**src/rtl/instr_encoder_loader.sv**
```systemverilog
// Encodes simple RV32I instruction requests into machine words and streams them
// into an instruction memory, one word per three cycles, with sticky illegal-kind flag.
module instr_encoder_loader #(
  parameter int IMEM_DEPTH = 256,
  parameter int ADDR_W     = 8
) (
  input  logic              i_clk,
  input  logic              i_rst_n,
  input  logic              i_in_valid,
  output logic              o_in_ready,
  input  logic [3:0]        i_in_kind,
  input  logic [4:0]        i_in_rd,
  input  logic [4:0]        i_in_rs1,
  input  logic [4:0]        i_in_rs2,
  input  logic [31:0]       i_in_imm,
  input  logic              i_clear,
  output logic              o_imem_we,
  output logic [ADDR_W-1:0] o_imem_addr,
  output logic [31:0]       o_imem_wdata,
  output logic [ADDR_W:0]   o_count,
  output logic              o_full,
  output logic              o_err_illegal
);

  localparam logic [3:0] K_ADD   = 4'd0;
  localparam logic [3:0] K_SUB   = 4'd1;
  localparam logic [3:0] K_LW    = 4'd2;
  localparam logic [3:0] K_SW    = 4'd3;
  localparam logic [3:0] K_BEQ   = 4'd4;
  localparam logic [3:0] K_ADDI  = 4'd5;
  localparam logic [3:0] K_JAL   = 4'd6;
  localparam logic [3:0] K_JALR  = 4'd7;
  localparam logic [3:0] K_LUI   = 4'd8;
  localparam logic [3:0] K_AUIPC = 4'd9;

  localparam logic [6:0] OP_R     = 7'b0110011;
  localparam logic [6:0] OP_LOAD  = 7'b0000011;
  localparam logic [6:0] OP_STORE = 7'b0100011;
  localparam logic [6:0] OP_BR    = 7'b1100011;
  localparam logic [6:0] OP_IMM   = 7'b0010011;
  localparam logic [6:0] OP_JAL   = 7'b1101111;
  localparam logic [6:0] OP_JALR  = 7'b1100111;
  localparam logic [6:0] OP_LUI   = 7'b0110111;
  localparam logic [6:0] OP_AUIPC = 7'b0010111;

  localparam logic [6:0] F7_ADD  = 7'b0000000;
  localparam logic [6:0] F7_SUB  = 7'b0100000;
  localparam logic [2:0] F3_ZERO = 3'b000;
  localparam logic [2:0] F3_WORD = 3'b010;

  localparam logic [ADDR_W-1:0] LAST_ADDR = ADDR_W'(IMEM_DEPTH - 1);
  localparam logic [ADDR_W:0]   DEPTH_CNT = (ADDR_W + 1)'(IMEM_DEPTH);
  localparam logic [ADDR_W:0]   CNT_ONE   = (ADDR_W + 1)'(1);
  localparam logic [ADDR_W-1:0] ADDR_ONE  = ADDR_W'(1);

  typedef enum logic [1:0] {
    ST_IDLE  = 2'd0,
    ST_ENC   = 2'd1,
    ST_WRITE = 2'd2
  } state_t;

  // Unused register fields are forced to zero; out-of-range immediate bits drop out.
  function automatic logic [31:0] encode(
    input logic [3:0]  kind,
    input logic [4:0]  rd,
    input logic [4:0]  rs1,
    input logic [4:0]  rs2,
    input logic [31:0] imm
  );
    logic [31:0] word;
    word = 32'h0000_0000;
    case (kind)
      K_ADD:   word = {F7_ADD, rs2, rs1, F3_ZERO, rd, OP_R};
      K_SUB:   word = {F7_SUB, rs2, rs1, F3_ZERO, rd, OP_R};
      K_LW:    word = {imm[11:0], rs1, F3_WORD, rd, OP_LOAD};
      K_SW:    word = {imm[11:5], rs2, rs1, F3_WORD, imm[4:0], OP_STORE};
      K_BEQ:   word = {imm[12], imm[10:5], rs2, rs1, F3_ZERO, imm[4:1], imm[11], OP_BR};
      K_ADDI:  word = {imm[11:0], rs1, F3_ZERO, rd, OP_IMM};
      K_JAL:   word = {imm[20], imm[10:1], imm[11], imm[19:12], rd, OP_JAL};
      K_JALR:  word = {imm[11:0], rs1, F3_ZERO, rd, OP_JALR};
      K_LUI:   word = {imm[31:12], rd, OP_LUI};
      K_AUIPC: word = {imm[31:12], rd, OP_AUIPC};
      default: word = 32'h0000_0000;
    endcase
    return word;
  endfunction

  state_t              r_state;
  state_t              w_next_state;
  logic [3:0]          r_kind;
  logic [4:0]          r_rd;
  logic [4:0]          r_rs1;
  logic [4:0]          r_rs2;
  logic [31:0]         r_imm;
  logic                r_we;
  logic [ADDR_W-1:0]   r_addr;
  logic [31:0]         r_wdata;
  logic [ADDR_W:0]     r_count;
  logic                r_full;
  logic                r_err;
  logic                w_ready;
  logic                w_accept;
  logic                w_legal;
  logic [ADDR_W:0]     w_count_inc;

  // Ready is held low during reset so nothing is accepted while the block is cleared.
  assign w_ready     = i_rst_n & (r_state == ST_IDLE) & ~r_full & ~i_clear;
  assign w_accept    = i_in_valid & w_ready;
  assign w_legal     = (r_kind <= K_AUIPC);
  assign w_count_inc = r_count + CNT_ONE;

  assign o_in_ready    = w_ready;
  assign o_imem_we     = r_we;
  assign o_imem_addr   = r_addr;
  assign o_imem_wdata  = r_wdata;
  assign o_count       = r_count;
  assign o_full        = r_full;
  assign o_err_illegal = r_err;

  // State register.
  always_ff @(posedge i_clk or negedge i_rst_n) begin
    if (!i_rst_n) begin
      r_state <= ST_IDLE;
    end else begin
      r_state <= w_next_state;
    end
  end

  // Next-state logic; clear wins over any accept or pending write.
  always_comb begin
    w_next_state = r_state;
    if (i_clear) begin
      w_next_state = ST_IDLE;
    end else begin
      case (r_state)
        ST_IDLE: begin
          if (w_accept) begin
            w_next_state = ST_ENC;
          end else begin
            w_next_state = ST_IDLE;
          end
        end
        ST_ENC: begin
          if (w_legal) begin
            w_next_state = ST_WRITE;
          end else begin
            w_next_state = ST_IDLE;
          end
        end
        ST_WRITE: w_next_state = ST_IDLE;
        default:  w_next_state = ST_IDLE;
      endcase
    end
  end

  // Request field capture.
  always_ff @(posedge i_clk or negedge i_rst_n) begin
    if (!i_rst_n) begin
      r_kind <= 4'd0;
      r_rd   <= 5'd0;
      r_rs1  <= 5'd0;
      r_rs2  <= 5'd0;
      r_imm  <= 32'h0000_0000;
    end else if (w_accept) begin
      r_kind <= i_in_kind;
      r_rd   <= i_in_rd;
      r_rs1  <= i_in_rs1;
      r_rs2  <= i_in_rs2;
      r_imm  <= i_in_imm;
    end
  end

  // Write strobe, address/count bookkeeping and sticky illegal flag.
  // Write data is left alone on clear so it keeps the last word written.
  always_ff @(posedge i_clk or negedge i_rst_n) begin
    if (!i_rst_n) begin
      r_we    <= 1'b0;
      r_addr  <= '0;
      r_wdata <= 32'h0000_0000;
      r_count <= '0;
      r_full  <= 1'b0;
      r_err   <= 1'b0;
    end else if (i_clear) begin
      r_we    <= 1'b0;
      r_addr  <= '0;
      r_count <= '0;
      r_full  <= 1'b0;
      r_err   <= 1'b0;
    end else begin
      case (r_state)
        ST_ENC: begin
          if (w_legal) begin
            r_wdata <= encode(r_kind, r_rd, r_rs1, r_rs2, r_imm);
            r_we    <= 1'b1;
          end else begin
            r_err   <= 1'b1;
          end
        end
        ST_WRITE: begin
          r_we    <= 1'b0;
          r_count <= w_count_inc;
          r_full  <= (w_count_inc == DEPTH_CNT);
          // Saturate on the last word so the address never wraps to zero.
          if (r_addr != LAST_ADDR) begin
            r_addr <= r_addr + ADDR_ONE;
          end
        end
        default: r_we <= 1'b0;
      endcase
    end
  end

endmodule
```
**config.mk**
```make
export PLATFORM = asap7
export DESIGN_NAME = instr_encoder_loader
export DESIGN_NICKNAME = d
export VERILOG_FILES = /design/src/rtl/instr_encoder_loader.sv
export SDC_FILE = /design/constraint.sdc
export NUM_CORES = 1
export LEC_CHECK = 0
export BUFFER_PORTS_ARGS = -buffer_cell BUFx3_ASAP7_75t_R
export CAP_MARGIN = 25
export CORE_ASPECT_RATIO = 0.5
export CORE_MARGIN = 3
export CORE_UTILIZATION = 38
export CORNER = WC
export CTS_CLUSTER_DIAMETER = 30
export DETAILED_ROUTE_END_ITERATION = 8
export GPL_TIMING_DRIVEN = 1
export PLACE_DENSITY = 0.56
export SYNTH_ARGS = -nofsm -noshare
export SYNTH_HDL_FRONTEND = slang
export SYNTH_SLANG_ARGS = --single-unit
```
**constraint.sdc**
```tcl
# times in ps, capacitances in fF
create_clock -name i_clk -period 1070 [get_ports i_clk]
set_clock_uncertainty 5 [all_clocks]
set_input_delay 53.5 -clock i_clk [delete_from_list [all_inputs] [get_ports i_clk]]
set_output_delay 53.5 -clock i_clk [all_outputs]
set_load 2 [all_outputs]
```
======== After elaboration in Yosys (flattened, before gate mapping) ========
Cells that the tools add are included.
word-level totals
  input bits .............................. 55
  logic and storage cells ................. 62
  register bits ........................... 105
  output and inout bits ................... 53
operators by class
  equal/unequal tests ..................... 15
  bitwise logic cells ..................... 6
  reductions and logical operators ........ 8
  $add $sub $neg .......................... 2
  $lt $le $gt $ge ......................... 1
  mux-type cells .......................... 18
operators with widths
  kind                                                  number
  one-hot mux 32 bit (10 select lines)                  1
  two-way mux 8 bit                                     3
  two-way mux 9 bit                                     2
  equality test 4 x 3 -> 1 bit (second input constant)  4
  adder 9 x 1 -> 9 bit (second input constant)          1
  equality test 9 bit (second input constant)           1
  two-way mux 1 bit                                     9
  adder 8 x 1 -> 8 bit (second input constant)          1
  equality test 4 x 2 -> 1 bit (second input constant)  2
  equality test 4 bit (second input constant)           2
  inequality test 8 bit (second input constant)         1
  nonzero test 2 bit                                    3
  bitwise AND 1 bit                                     4
  equality test 4 x 1 -> 1 bit (second input constant)  1
  <= comparator 4 bit (second input constant)           1
  logical NOT 4 bit                                     1
  two-way mux 2 bit                                     2
  one-hot mux 2 bit (2 select lines)                    1
  AND reduction 2 bit                                   2
  inequality test 3 bit (second input constant)         1
  AND reduction 3 bit                                   1
  equality test 2 x 1 -> 1 bit (second input constant)  1
  equality test 2 bit (second input constant)           1
  logical NOT 2 bit                                     1
  2 further kinds                                       3

======== Logic depth before layout (Yosys ltp) ========
Gate-level depths: netlist of the first run.
  depth in word-level cells ............... 8
  mapped depth ............................ 7

======== Least setup slack after synthesis of the first run ========
OpenSTA, ideal clock, no wires.
  kind .................................... register to register
  start point ............................. reg r_count[2], in the netlist o_count[2]
  end point ............................... reg r_count[8], in the netlist o_count[8]
  stages on the path, launching flop included .. 5
  slack ................................... 668.5 ps
  path buffers ............................ 0
  arrival time ............................ 359.5 ps
  setup time .............................. 37.0 ps
  cell sequence ........................... DFFASRHQNx1 -> OR3x1 -> OR5x1 -> OR5x1 -> OAI21x1
between the ends
  cells in the longest elaborated chain, start to end .. 3
ends and longest elaborated chain
  element                 line  RTL
  from (decl)             98    logic [ADDR_W:0] r_count;
  from (signal assigned)  201   r_count <= w_count_inc;
  adder 9 x 1 -> 9 bit    110   assign w_count_inc = r_count + CNT_ONE;
  two-way mux 9 bit       190   case (r_state)
  two-way mux 9 bit       183   end else if (i_clear) begin
No other way between the ends. The select of a mux whose other input is x is not followed.
A chain may end at the register's enable or synchronous reset.

======== Final worst setup path of the first run ========
  start point ............................. reg r_state[1]
  end point ............................... reg r_wdata[24], in the netlist o_imem_wdata[24]
between the ends
  cells in the longest elaborated chain, start to end .. 2
ends and longest elaborated chain
  element                        line  RTL
  from (decl)                    88    state_t r_state;
  from (signal assigned)         125   r_state <= w_next_state;
  equality test 2 x 1 -> 1 bit   190
  AND reduction 3 bit (no line)  n/a
  to (signal assigned)           193   r_wdata <= encode(r_kind, r_rd, r_rs1, r_rs2, r_imm);
  to (decl)                      97    logic [31:0] r_wdata;
No other way between the ends.

==> results of run 1 <==
worst paths after layout:
path	start	endpoint	slack, ps	depth (start not counted)
worst max-delay path	r_state[1]$_DFF_PN0_	o_imem_wdata[24]$_DFFE_PN0P_	418	6
worst min register to register	o_imem_wdata[1]$_DFFE_PN0P_	o_imem_wdata[1]$_DFFE_PN0P_	77	1
worst max register to register	r_state[1]$_DFF_PN0_	o_imem_wdata[24]$_DFFE_PN0P_	418	6
worst min-delay path	i_clear	o_imem_addr[5]$_DFFE_PN0P_	6	3
max in group asynchronous	i_rst_n	o_imem_wdata[2]$_DFFE_PN0P_	850	4
min in group asynchronous	i_rst_n	o_imem_addr[1]$_DFFE_PN0P_	8	3
synth_stat cells (5+ instances only):
cell	count
OA31x2	12
AOI22x1	5
NAND2x1	23
AND2x2	13
AO21x1	64
OAI22x1	7
OA211x2	6
INVx1	76
AOI21x1	10
AO22x1	6
AND4x1	6
NOR2x1	60
OR3x1	17
AO32x1	6
DFFASRHQNx1	104
AND3x1	13
OA21x2	14
OAI21x1	5
BUFx3	16
BUFx2	12
placed cells by master (no fill, tap or decap), types with 7 or more instances in the layout:
master / instances
TIEHIx1: 104
OA21x2: 14
DFFASRHQNx1: 104
BUFx4: 9
INVx1: 76
NAND2x1: 23
AO21x1: 64
AND3x1: 13
NOR2x1: 60
OR3x1: 17
OAI22x1: 7
OA31x2: 12
AND2x2: 13
BUFx3: 108
BUFx2: 107
AOI21x1: 10
routing by layer:
metal	part of all wire [%]	global-route usage (%)
M2	37	11.3
M3	48	10.4
M4	9.1	2.54
M5	6.6	2.32
M6	0	0
M7	0	0
cells by family (layout without fill, tap and decap cells):
| kind of cell | Yosys count | after routing | share of synthesized area, % |
|---|---|---|---|
| AND/OR/NAND/NOR | 151 | 151 | 18.0 |
| AO/OA/AOI/OAI | 142 | 142 | 21.4 |
| buffers and inverters | 111 | 307 | 8.77 |
| flip-flops | 104 | 104 | 51.1 |
| XOR/XNOR | 3 | 3 | 0.624 |
| other | 1 | 104 | 0.0567 |
flip-flops by register name (all words and copies together), names as in the netlist:
name           cells
r_imm             32
o_imem_wdata      31
o_count            9
o_imem_addr        8
r_rd               5
r_rs1              5
r_rs2              5
r_kind             4
r_state            2
o_err_illegal      1
o_full             1
o_imem_we          1
layout make-up:
cell class / instances / share of cell area, %
clock buffer: 12 / 1.38
clock inverter: 2 / 0.176
inverter: 77 / 3.41
multi-input combinational: 296 / 31.1
sequential: 104 / 39.7
tap: 72 / 2.11
tie: 104 / 4.58
timing repair buffer: 216 / 17.5
critical path, stage by stage (launching register included):
cell	delay, ps
DFFASRHQNx1	146
INVx1	69
OR4x1	41
BUFx3	96
INVx1	125
OA211x2	107
AOI22x1	22
per-stage QoR:
| step | hold slack, ps | instance area, um2 | total power (uW) | utilization [%] |
|---|---|---|---|---|
| after global placement | 77.5 | 90.1 | 212 | 46.1 |
| after floorplan | 20.3 | 81.6 | 182 | - |
| after detailed placement | 76.9 | 90.1 | 212 | 46.1 |
| after global routing | 0.954 | 99.3 | 273 | 50.9 |
| final | 5.96 | 99.3 | 261 | 50.9 |
| after CTS | 0.125 | 99.2 | 264 | 50.8 |
power by group:
group          internal [uW]  switching [uW]
clock network           18.9            28.3
logic                   50.9            45.6
registers                100            16.1
total                    170            89.9
==> results.toml, run 1 <==
[global_routing]
grt_max_degree = 75
grt_first_pass_wirelength_um = 2890
grt.overflow.total = 0
grtUsageTotal_pct = 5.42
grt_pass1_vias = 5355

[drt]
vias = 5784
routed_wirelength_um = 1890
first_iter_violations = 106
routed-wl-m4_um = 172
drc = 0
vias_per_cell = 6.55
detail_route.wl_per_cell_um = 2.14
final_antenna_net_count = 0
wl_m3_um = 898
dr.pass1.iters = 4
wl_m2_um = 691

[floorplan]
start_util_pct = 39.5
pin_count = 108
rows = 36
die_w_um = 26.1
dieArea_um2 = 420
chipHeight_um = 16.1
fp.coreArea_um2 = 195

[clock_network]
clkSinkCount = 104
cts_buffer_depth = 2
cts_made_buffers = 9
cts.repair.resized = 0
insertion_delay_ps = 99
path_clk_slew_ps = 44
postCtsSetupRepairBufs = 0
h-tree-depth = 3
hold_buffers = 104
cts_tree = "built"
root_buffer = "BUFx4"

[yosys]
synth.avg_cell_area_um2 = 0.151
synth_area_leader_cell = "DFFASRHQNx1"
synth_area_um2 = 77.1
ys_seq_area_share_pct = 51.1
ys_types = 35
ys_seq_elements = 104
synth_ff_type = "DFFASRHQNx1"
synthArstFlopShare_pct = 100
yosys-top-cells-area = "DFFASRHQNx1 (51%), AO21x1 (7.3%), NOR2x1 (6.8%)"
netlist_instances = 512
yosysTopAreaCellShare_pct = 51.1
yosysWarnings = 1

[setup_path]
end_kind = "flop"
cp.required_ps = 1127
crit_path_start_kind = "flop"
arrival_ps = 710
crit_type = "reg -> reg"
path_max_fanout = 38

[sta]
setup_violations = 0
rsz0062_at_grt = "no"
layout_min_cycle_time_ps = 652
slew_headroom_pct = 19.4
maxSlewViolCount = 0
finalCritPeriodShare_pct = 61.0
timing.fmax_mhz = 1530
worst_pin_slew_ps = 258
hold_viol_final = 0
fin_ws_ps = 418
finalSetupTns_ps = 0

[cells_and_area]
nFillCells = 1066
n_antenna_cell = 0
area_growth_pct = 28.8
multi_input_area_um2 = 30.9
regArea_um2 = 39.4
nets = 863
final_cells = 883
drive_gt1_share_pct = 35.3

[placed_design]
placed_cells = 764
place_ws_ps = 419
dp_hpwl_um = 1390
place_congestion = 0.528
port_buffers = 107

[power]
power.density_cell_area_nw_per_um2 = 2630
peakVddDrop_uv = 915
p_leak_uw = 0.964

[status]
status = "finished clean"

[run]
max_cap_viol_count = 0

[hold_path]
hold_path.class = "in -> reg"
No activity file was read; power rests on OpenSTA's default activity.
==> run 2: changes to the inputs <==
==> constraint.sdc (replaced) <==
# times in ps, capacitances in fF
create_clock -name i_clk -period 665 [get_ports i_clk]
set_clock_uncertainty 5 [all_clocks]
set_input_delay 33.25 -clock i_clk [delete_from_list [all_inputs] [get_ports i_clk]]
set_output_delay 33.25 -clock i_clk [all_outputs]
set_load 2 [all_outputs]
==> results.toml, run 2 (same netlist as run 1, synthesis figures left out) <==
[status]
status = "finished clean"

[cells_and_area]
mostFrequentLayoutCell = "BUFx2"
largest-register = "r_imm"
nets = 922
area_growth_pct = 34.8
layout.cells.most_common_list = "BUFx2 (163), BUFx3 (107), DFFASRHQNx1 (104), TIEHIx1 (104), INVx1 (76)"
nFillCells = 1076
n_antenna_cell = 0
largest_reg_flops = 32
drive_gt1_share_pct = 39.7

[clock_network]
h-tree-depth = 3
cts_buffer_depth = 2
postCtsSetupRepairBufs = 0
root_buffer = "BUFx4"
cts_tree = "built"
insertion_delay_ps = 99
clkSinkCount = 104
cts_made_buffers = 9
path_clk_slew_ps = 45

[global_routing]
grt.overflow.total = 0
grt_max_degree = 67
grt_first_pass_wirelength_um = 2940
grtUsageTotal_pct = 5.54
grt_pass1_vias = 5615

[setup_path]
cp.required_ps = 731
r2r_setup_slack_ps = 133
ff2ff_path_depth = 5
crit_start = "r_state[0]$_DFF_PN0_"
cpPeakStageDelay_ps = 138
crit_type = "reg -> reg"
path_max_fanout = 28
end_kind = "flop"
crit_chain = "AND3x1 > AND4x2 > BUFx5 > AO21x1 > BUFx2"
reg2reg_from = "r_state[0]$_DFF_PN0_"
arrival_ps = 598
crit_path_start_kind = "flop"
critPathSlowestCell = "AND4x2"
worstReg2RegEnd = "r_imm[6]$_DFFE_PN0P_"
crit_end = "r_imm[6]$_DFFE_PN0P_"

[power]
peakVddDrop_uv = 1290
p_clk_share_pct = 18.0
p_sw_share_pct = 34.4
power.density_cell_area_nw_per_um2 = 4150
switching_power_uw = 148
p_leak_uw = 1.04
comb_power_share_pct = 38.4
p_int_uw = 282
seq_power_share_pct = 43.6

[sta]
hold_viol_final = 0
timing.fmax_mhz = 1880
hold-worst-slack_ps = 4.99
finalCritPeriodShare_pct = 80.0
layout_min_cycle_time_ps = 532
slew_headroom_pct = 31.2
setup_violations = 0
rsz0062_at_grt = "no"
finalSetupTns_ps = 0
maxSlewViolCount = 0
worst_pin_slew_ps = 220

[placed_design]
port_buffers = 107
dp_hpwl_um = 1430
place_congestion = 0.537

[drt]
drc = 0
vias_per_cell = 6.44
final_antenna_net_count = 0
vias = 6075
first_iter_violations = 114
dr.pass1.iters = 4
routed_wirelength_um = 1950
detail_route.wl_per_cell_um = 2.07

[floorplan]
dieArea_um2 = 420
die_w_um = 26.1
fp.coreArea_um2 = 195
chipHeight_um = 16.1
rows = 36
pin_count = 108
start_util_pct = 39.5

[run]
max_cap_viol_count = 0

[hold_path]
hold_path.class = "in -> reg"
run 2: per-layer routing:
metal | share of wire, % | wire length (um) | GRT usage [%] | vias up
M1 | - | - | - | 2310
M2 | 35 | 692 | 11.4 | 3341
M3 | 47 | 928 | 10.8 | 333
M4 | 11 | 207 | 2.64 | 91
M5 | 6.4 | 125 | 2.28 | 0
M6 | 0 | 0 | 0 | 0
M7 | 0 | 0 | 0 | -
run 2: timing repair:
item | in CTS | in global routing
setup endpoints to repair | 0 | 0
hold buffers | 133 | 23
hold endpoints to repair | 98 | 26
run 2: layout make-up:
type	count	area [um2]	area share [%]
tap	72	2.10	2.02
sequential	104	39.4	37.9
multi-input combinational	296	30.9	29.7
tie	104	4.55	4.38
timing repair buffer	275	22.0	21.2
inverter	77	3.38	3.25
clock buffer	13	1.44	1.39
clock inverter	2	0.160	0.154
run 2: per-stage QoR:
step	utilization, %	instances	setup slack [ps]	area, um2	power, uW
finish	53.2	943	133	104	432
CTS	52.4	920	138	102	434
floorplan	-	615	263	81.6	293
global route	53.2	943	113	104	450
detailed placement	46.6	772	165	90.9	342
global placement	46.6	772	174	90.9	342
run 2: how the worst min path moves through the flow:
stage	depth (start not counted)	endpoint	slack, ps	from
after floorplan	0	o_count[0]$_DFFE_PN0P_	0.002	i_rst_n
after global placement	1	o_imem_addr[0]$_DFFE_PN0P_	55	i_rst_n
after detailed placement	1	o_imem_addr[0]$_DFFE_PN0P_	54	i_rst_n
after CTS	4	r_imm[3]$_DFFE_PN0P_	0.2	i_in_imm[3]
after global routing	4	r_rd[1]$_DFFE_PN0P_	0.2	i_in_rd[1]
final	4	r_kind[2]$_DFFE_PN0P_	5	i_in_kind[2]
run 2: worst max-delay path: cells and delay by family, from the launching register on:
family / cells / cell delay (ps)
AOI/OAI and AO/OA: 1 / 37
buffers and inverters: 2 / 119
DFF: 1 / 131
and+or+nand+nor: 2 / 197
run 2: power groups by stage:
stage                     Clock, uW  Sequential (uW)  Combinational [uW]
after CTS                      79.6              188                 167
after global routing           82.9              191                 176
after global placement            0              192                 149
after detailed placement          0              192                 150
final                          77.7              188                 166
after floorplan                   0              184                 108
==> run 3: changes to the inputs <==
==> constraint.sdc (replaced) <==
# times in ps, capacitances in fF
create_clock -name i_clk -period 490 [get_ports i_clk]
set_clock_uncertainty 5 [all_clocks]
set_input_delay 24.5 -clock i_clk [delete_from_list [all_inputs] [get_ports i_clk]]
set_output_delay 24.5 -clock i_clk [all_outputs]
set_load 2 [all_outputs]
==> results.toml, run 3 (same netlist as run 1, synthesis figures left out) <==
[clock_network]
root_buffer = "BUFx4"
cts_tree = "built"
cts_made_buffers = 9
insertion_delay_ps = 100
postCtsSetupRepairBufs = 0
path_clk_slew_ps = 47
cts_buffer_depth = 2
h-tree-depth = 3
clkSinkCount = 104

[power]
p_sw_share_pct = 34.8
p_clk_share_pct = 17.6
p_int_uw = 387
switching_power_uw = 207
power.density_cell_area_nw_per_um2 = 5680
p_leak_uw = 1.05
peakVddDrop_uv = 1740
seq_power_share_pct = 42.5
comb_power_share_pct = 39.9

[setup_path]
crit_path_start_kind = "flop"
r2r_setup_slack_ps = 26
arrival_ps = 553
cp.required_ps = 579
end_kind = "flop"
path_max_fanout = 25
crit_type = "reg -> reg"

[floorplan]
chipHeight_um = 16.1
dieArea_um2 = 420
fp.coreArea_um2 = 195
rows = 36
start_util_pct = 39.5
pin_count = 108
die_w_um = 26.1

[drt]
routed_wirelength_um = 1940
vias = 6107
wl_m2_um = 699
drc = 0
first_iter_violations = 170
vias_per_cell = 6.39
dr.pass1.iters = 4
detail_route.wl_per_cell_um = 2.03
final_antenna_net_count = 0
routed-wl-m4_um = 183
wl_m3_um = 930

[placed_design]
dpl_cell_area_um2 = 91.6
port_buffers = 107
dp_hpwl_um = 1420
place_ws_ps = 50.6
place_congestion = 0.540

[cells_and_area]
largest-register = "r_imm"
largest_reg_flops = 32
mostFrequentLayoutCell = "BUFx2"
area_growth_pct = 35.9
nets = 934
drive_gt1_share_pct = 40.6
layout.cells.most_common_list = "BUFx2 (177), BUFx3 (106), DFFASRHQNx1 (104), TIEHIx1 (104), INVx1 (76)"
n_antenna_cell = 0
nFillCells = 1112
finalInstanceArea_um2 = 105

[sta]
hold-worst-slack_ps = 11.1
slew_headroom_pct = 11.3
fin_ws_ps = 26.5
finalSetupTns_ps = 0
worst_pin_slew_ps = 284
layout_min_cycle_time_ps = 464
maxSlewViolCount = 0
timing.fmax_mhz = 2160
finalCritPeriodShare_pct = 94.6
rsz0062_at_grt = "no"
hold_viol_final = 0
setup_violations = 0

[hold_path]
hold_path.class = "in -> reg"

[global_routing]
grt_first_pass_wirelength_um = 2980
grt_max_degree = 93
grt.overflow.total = 0
grtUsageTotal_pct = 5.56
grt_pass1_vias = 5725

[run]
max_cap_viol_count = 0

[status]
status = "finished clean"
-- run 3: changes by cell type in the layout (fill, tap and decap cells not counted), sizes merged --
cell and change:
INV +2, BUF +11
-- run 3: what timing repair did --
| action | CTS | global route |
|---|---|---|
| hold endpoints to repair | 72 | 0 |
| gates resized for setup | 0 | 0 |
| hold buffers | 159 | 0 |
-- run 3: layer usage --
| metal | up-vias | GRT usage [%] | part of all wire [%] |
|---|---|---|---|
| M1 | 2335 | - | - |
| M2 | 3359 | 11.5 | 36 |
| M3 | 325 | 11.0 | 48 |
| M4 | 88 | 2.36 | 9.4 |
| M5 | 0 | 2.34 | 6.5 |
| M6 | 0 | 0 | 0 |
| M7 | - | 0 | 0 |
-- run 3: through the flow --
step,cells,util [%],power [uW]
6_report,956,53.7,595
5_1_grt,956,53.7,619
4_1_cts,956,53.7,601
3_5_place_dp,781,46.9,467
3_3_place_gp,781,46.9,466
2_1_floorplan,615,-,397
-- run 3: worst paths after layout --
| kind | from | endpoint | depth (start not counted) |
|---|---|---|---|
| setup / recovery | r_state[0]$_DFF_PN0_ | r_imm[5]$_DFFE_PN0P_ | 7 |
| hold / removal | i_in_imm[8] | r_imm[8]$_DFFE_PN0P_ | 6 |
| setup reg to reg | r_state[0]$_DFF_PN0_ | r_imm[5]$_DFFE_PN0P_ | 7 |
| hold reg to reg | o_imem_wdata[1]$_DFFE_PN0P_ | o_imem_wdata[1]$_DFFE_PN0P_ | 1 |
| max in group asynchronous | i_rst_n | r_imm[22]$_DFFE_PN0P_ | 5 |
| min in group asynchronous | i_rst_n | o_imem_addr[4]$_DFFE_PN0P_ | 5 |
-- run 3: power by group through the flow --
stage               sequential [uW]  clock (uW)  combinational (uW)
global route                    256         111                 253
finish                          253         105                 238
floorplan                       250           0                 147
CTS                             253         107                 240
global placement                258           0                 208
detailed placement              258           0                 209
-- run 3: worst max-delay path, cell delays in order (launching register included) --
cell,delay [ps]
DFFASRHQNx1,132
AND3x1,60
AND4x2,64
BUFx6f,40
BUFx6f,50
NOR2x1,27
AO21x1,36
BUFx2,29
-- run 3: layout make-up --
cell class | instances | area (um2) | area share (%)
inverter | 77 | 3.38 | 3.23
sequential | 104 | 39.4 | 37.6
clock buffer | 12 | 1.27 | 1.21
timing repair buffer | 287 | 22.8 | 21.8
clock inverter | 4 | 0.335 | 0.320
multi-input combinational | 296 | 30.9 | 29.5
tie | 104 | 4.55 | 4.34
tap | 72 | 2.10 | 2.00
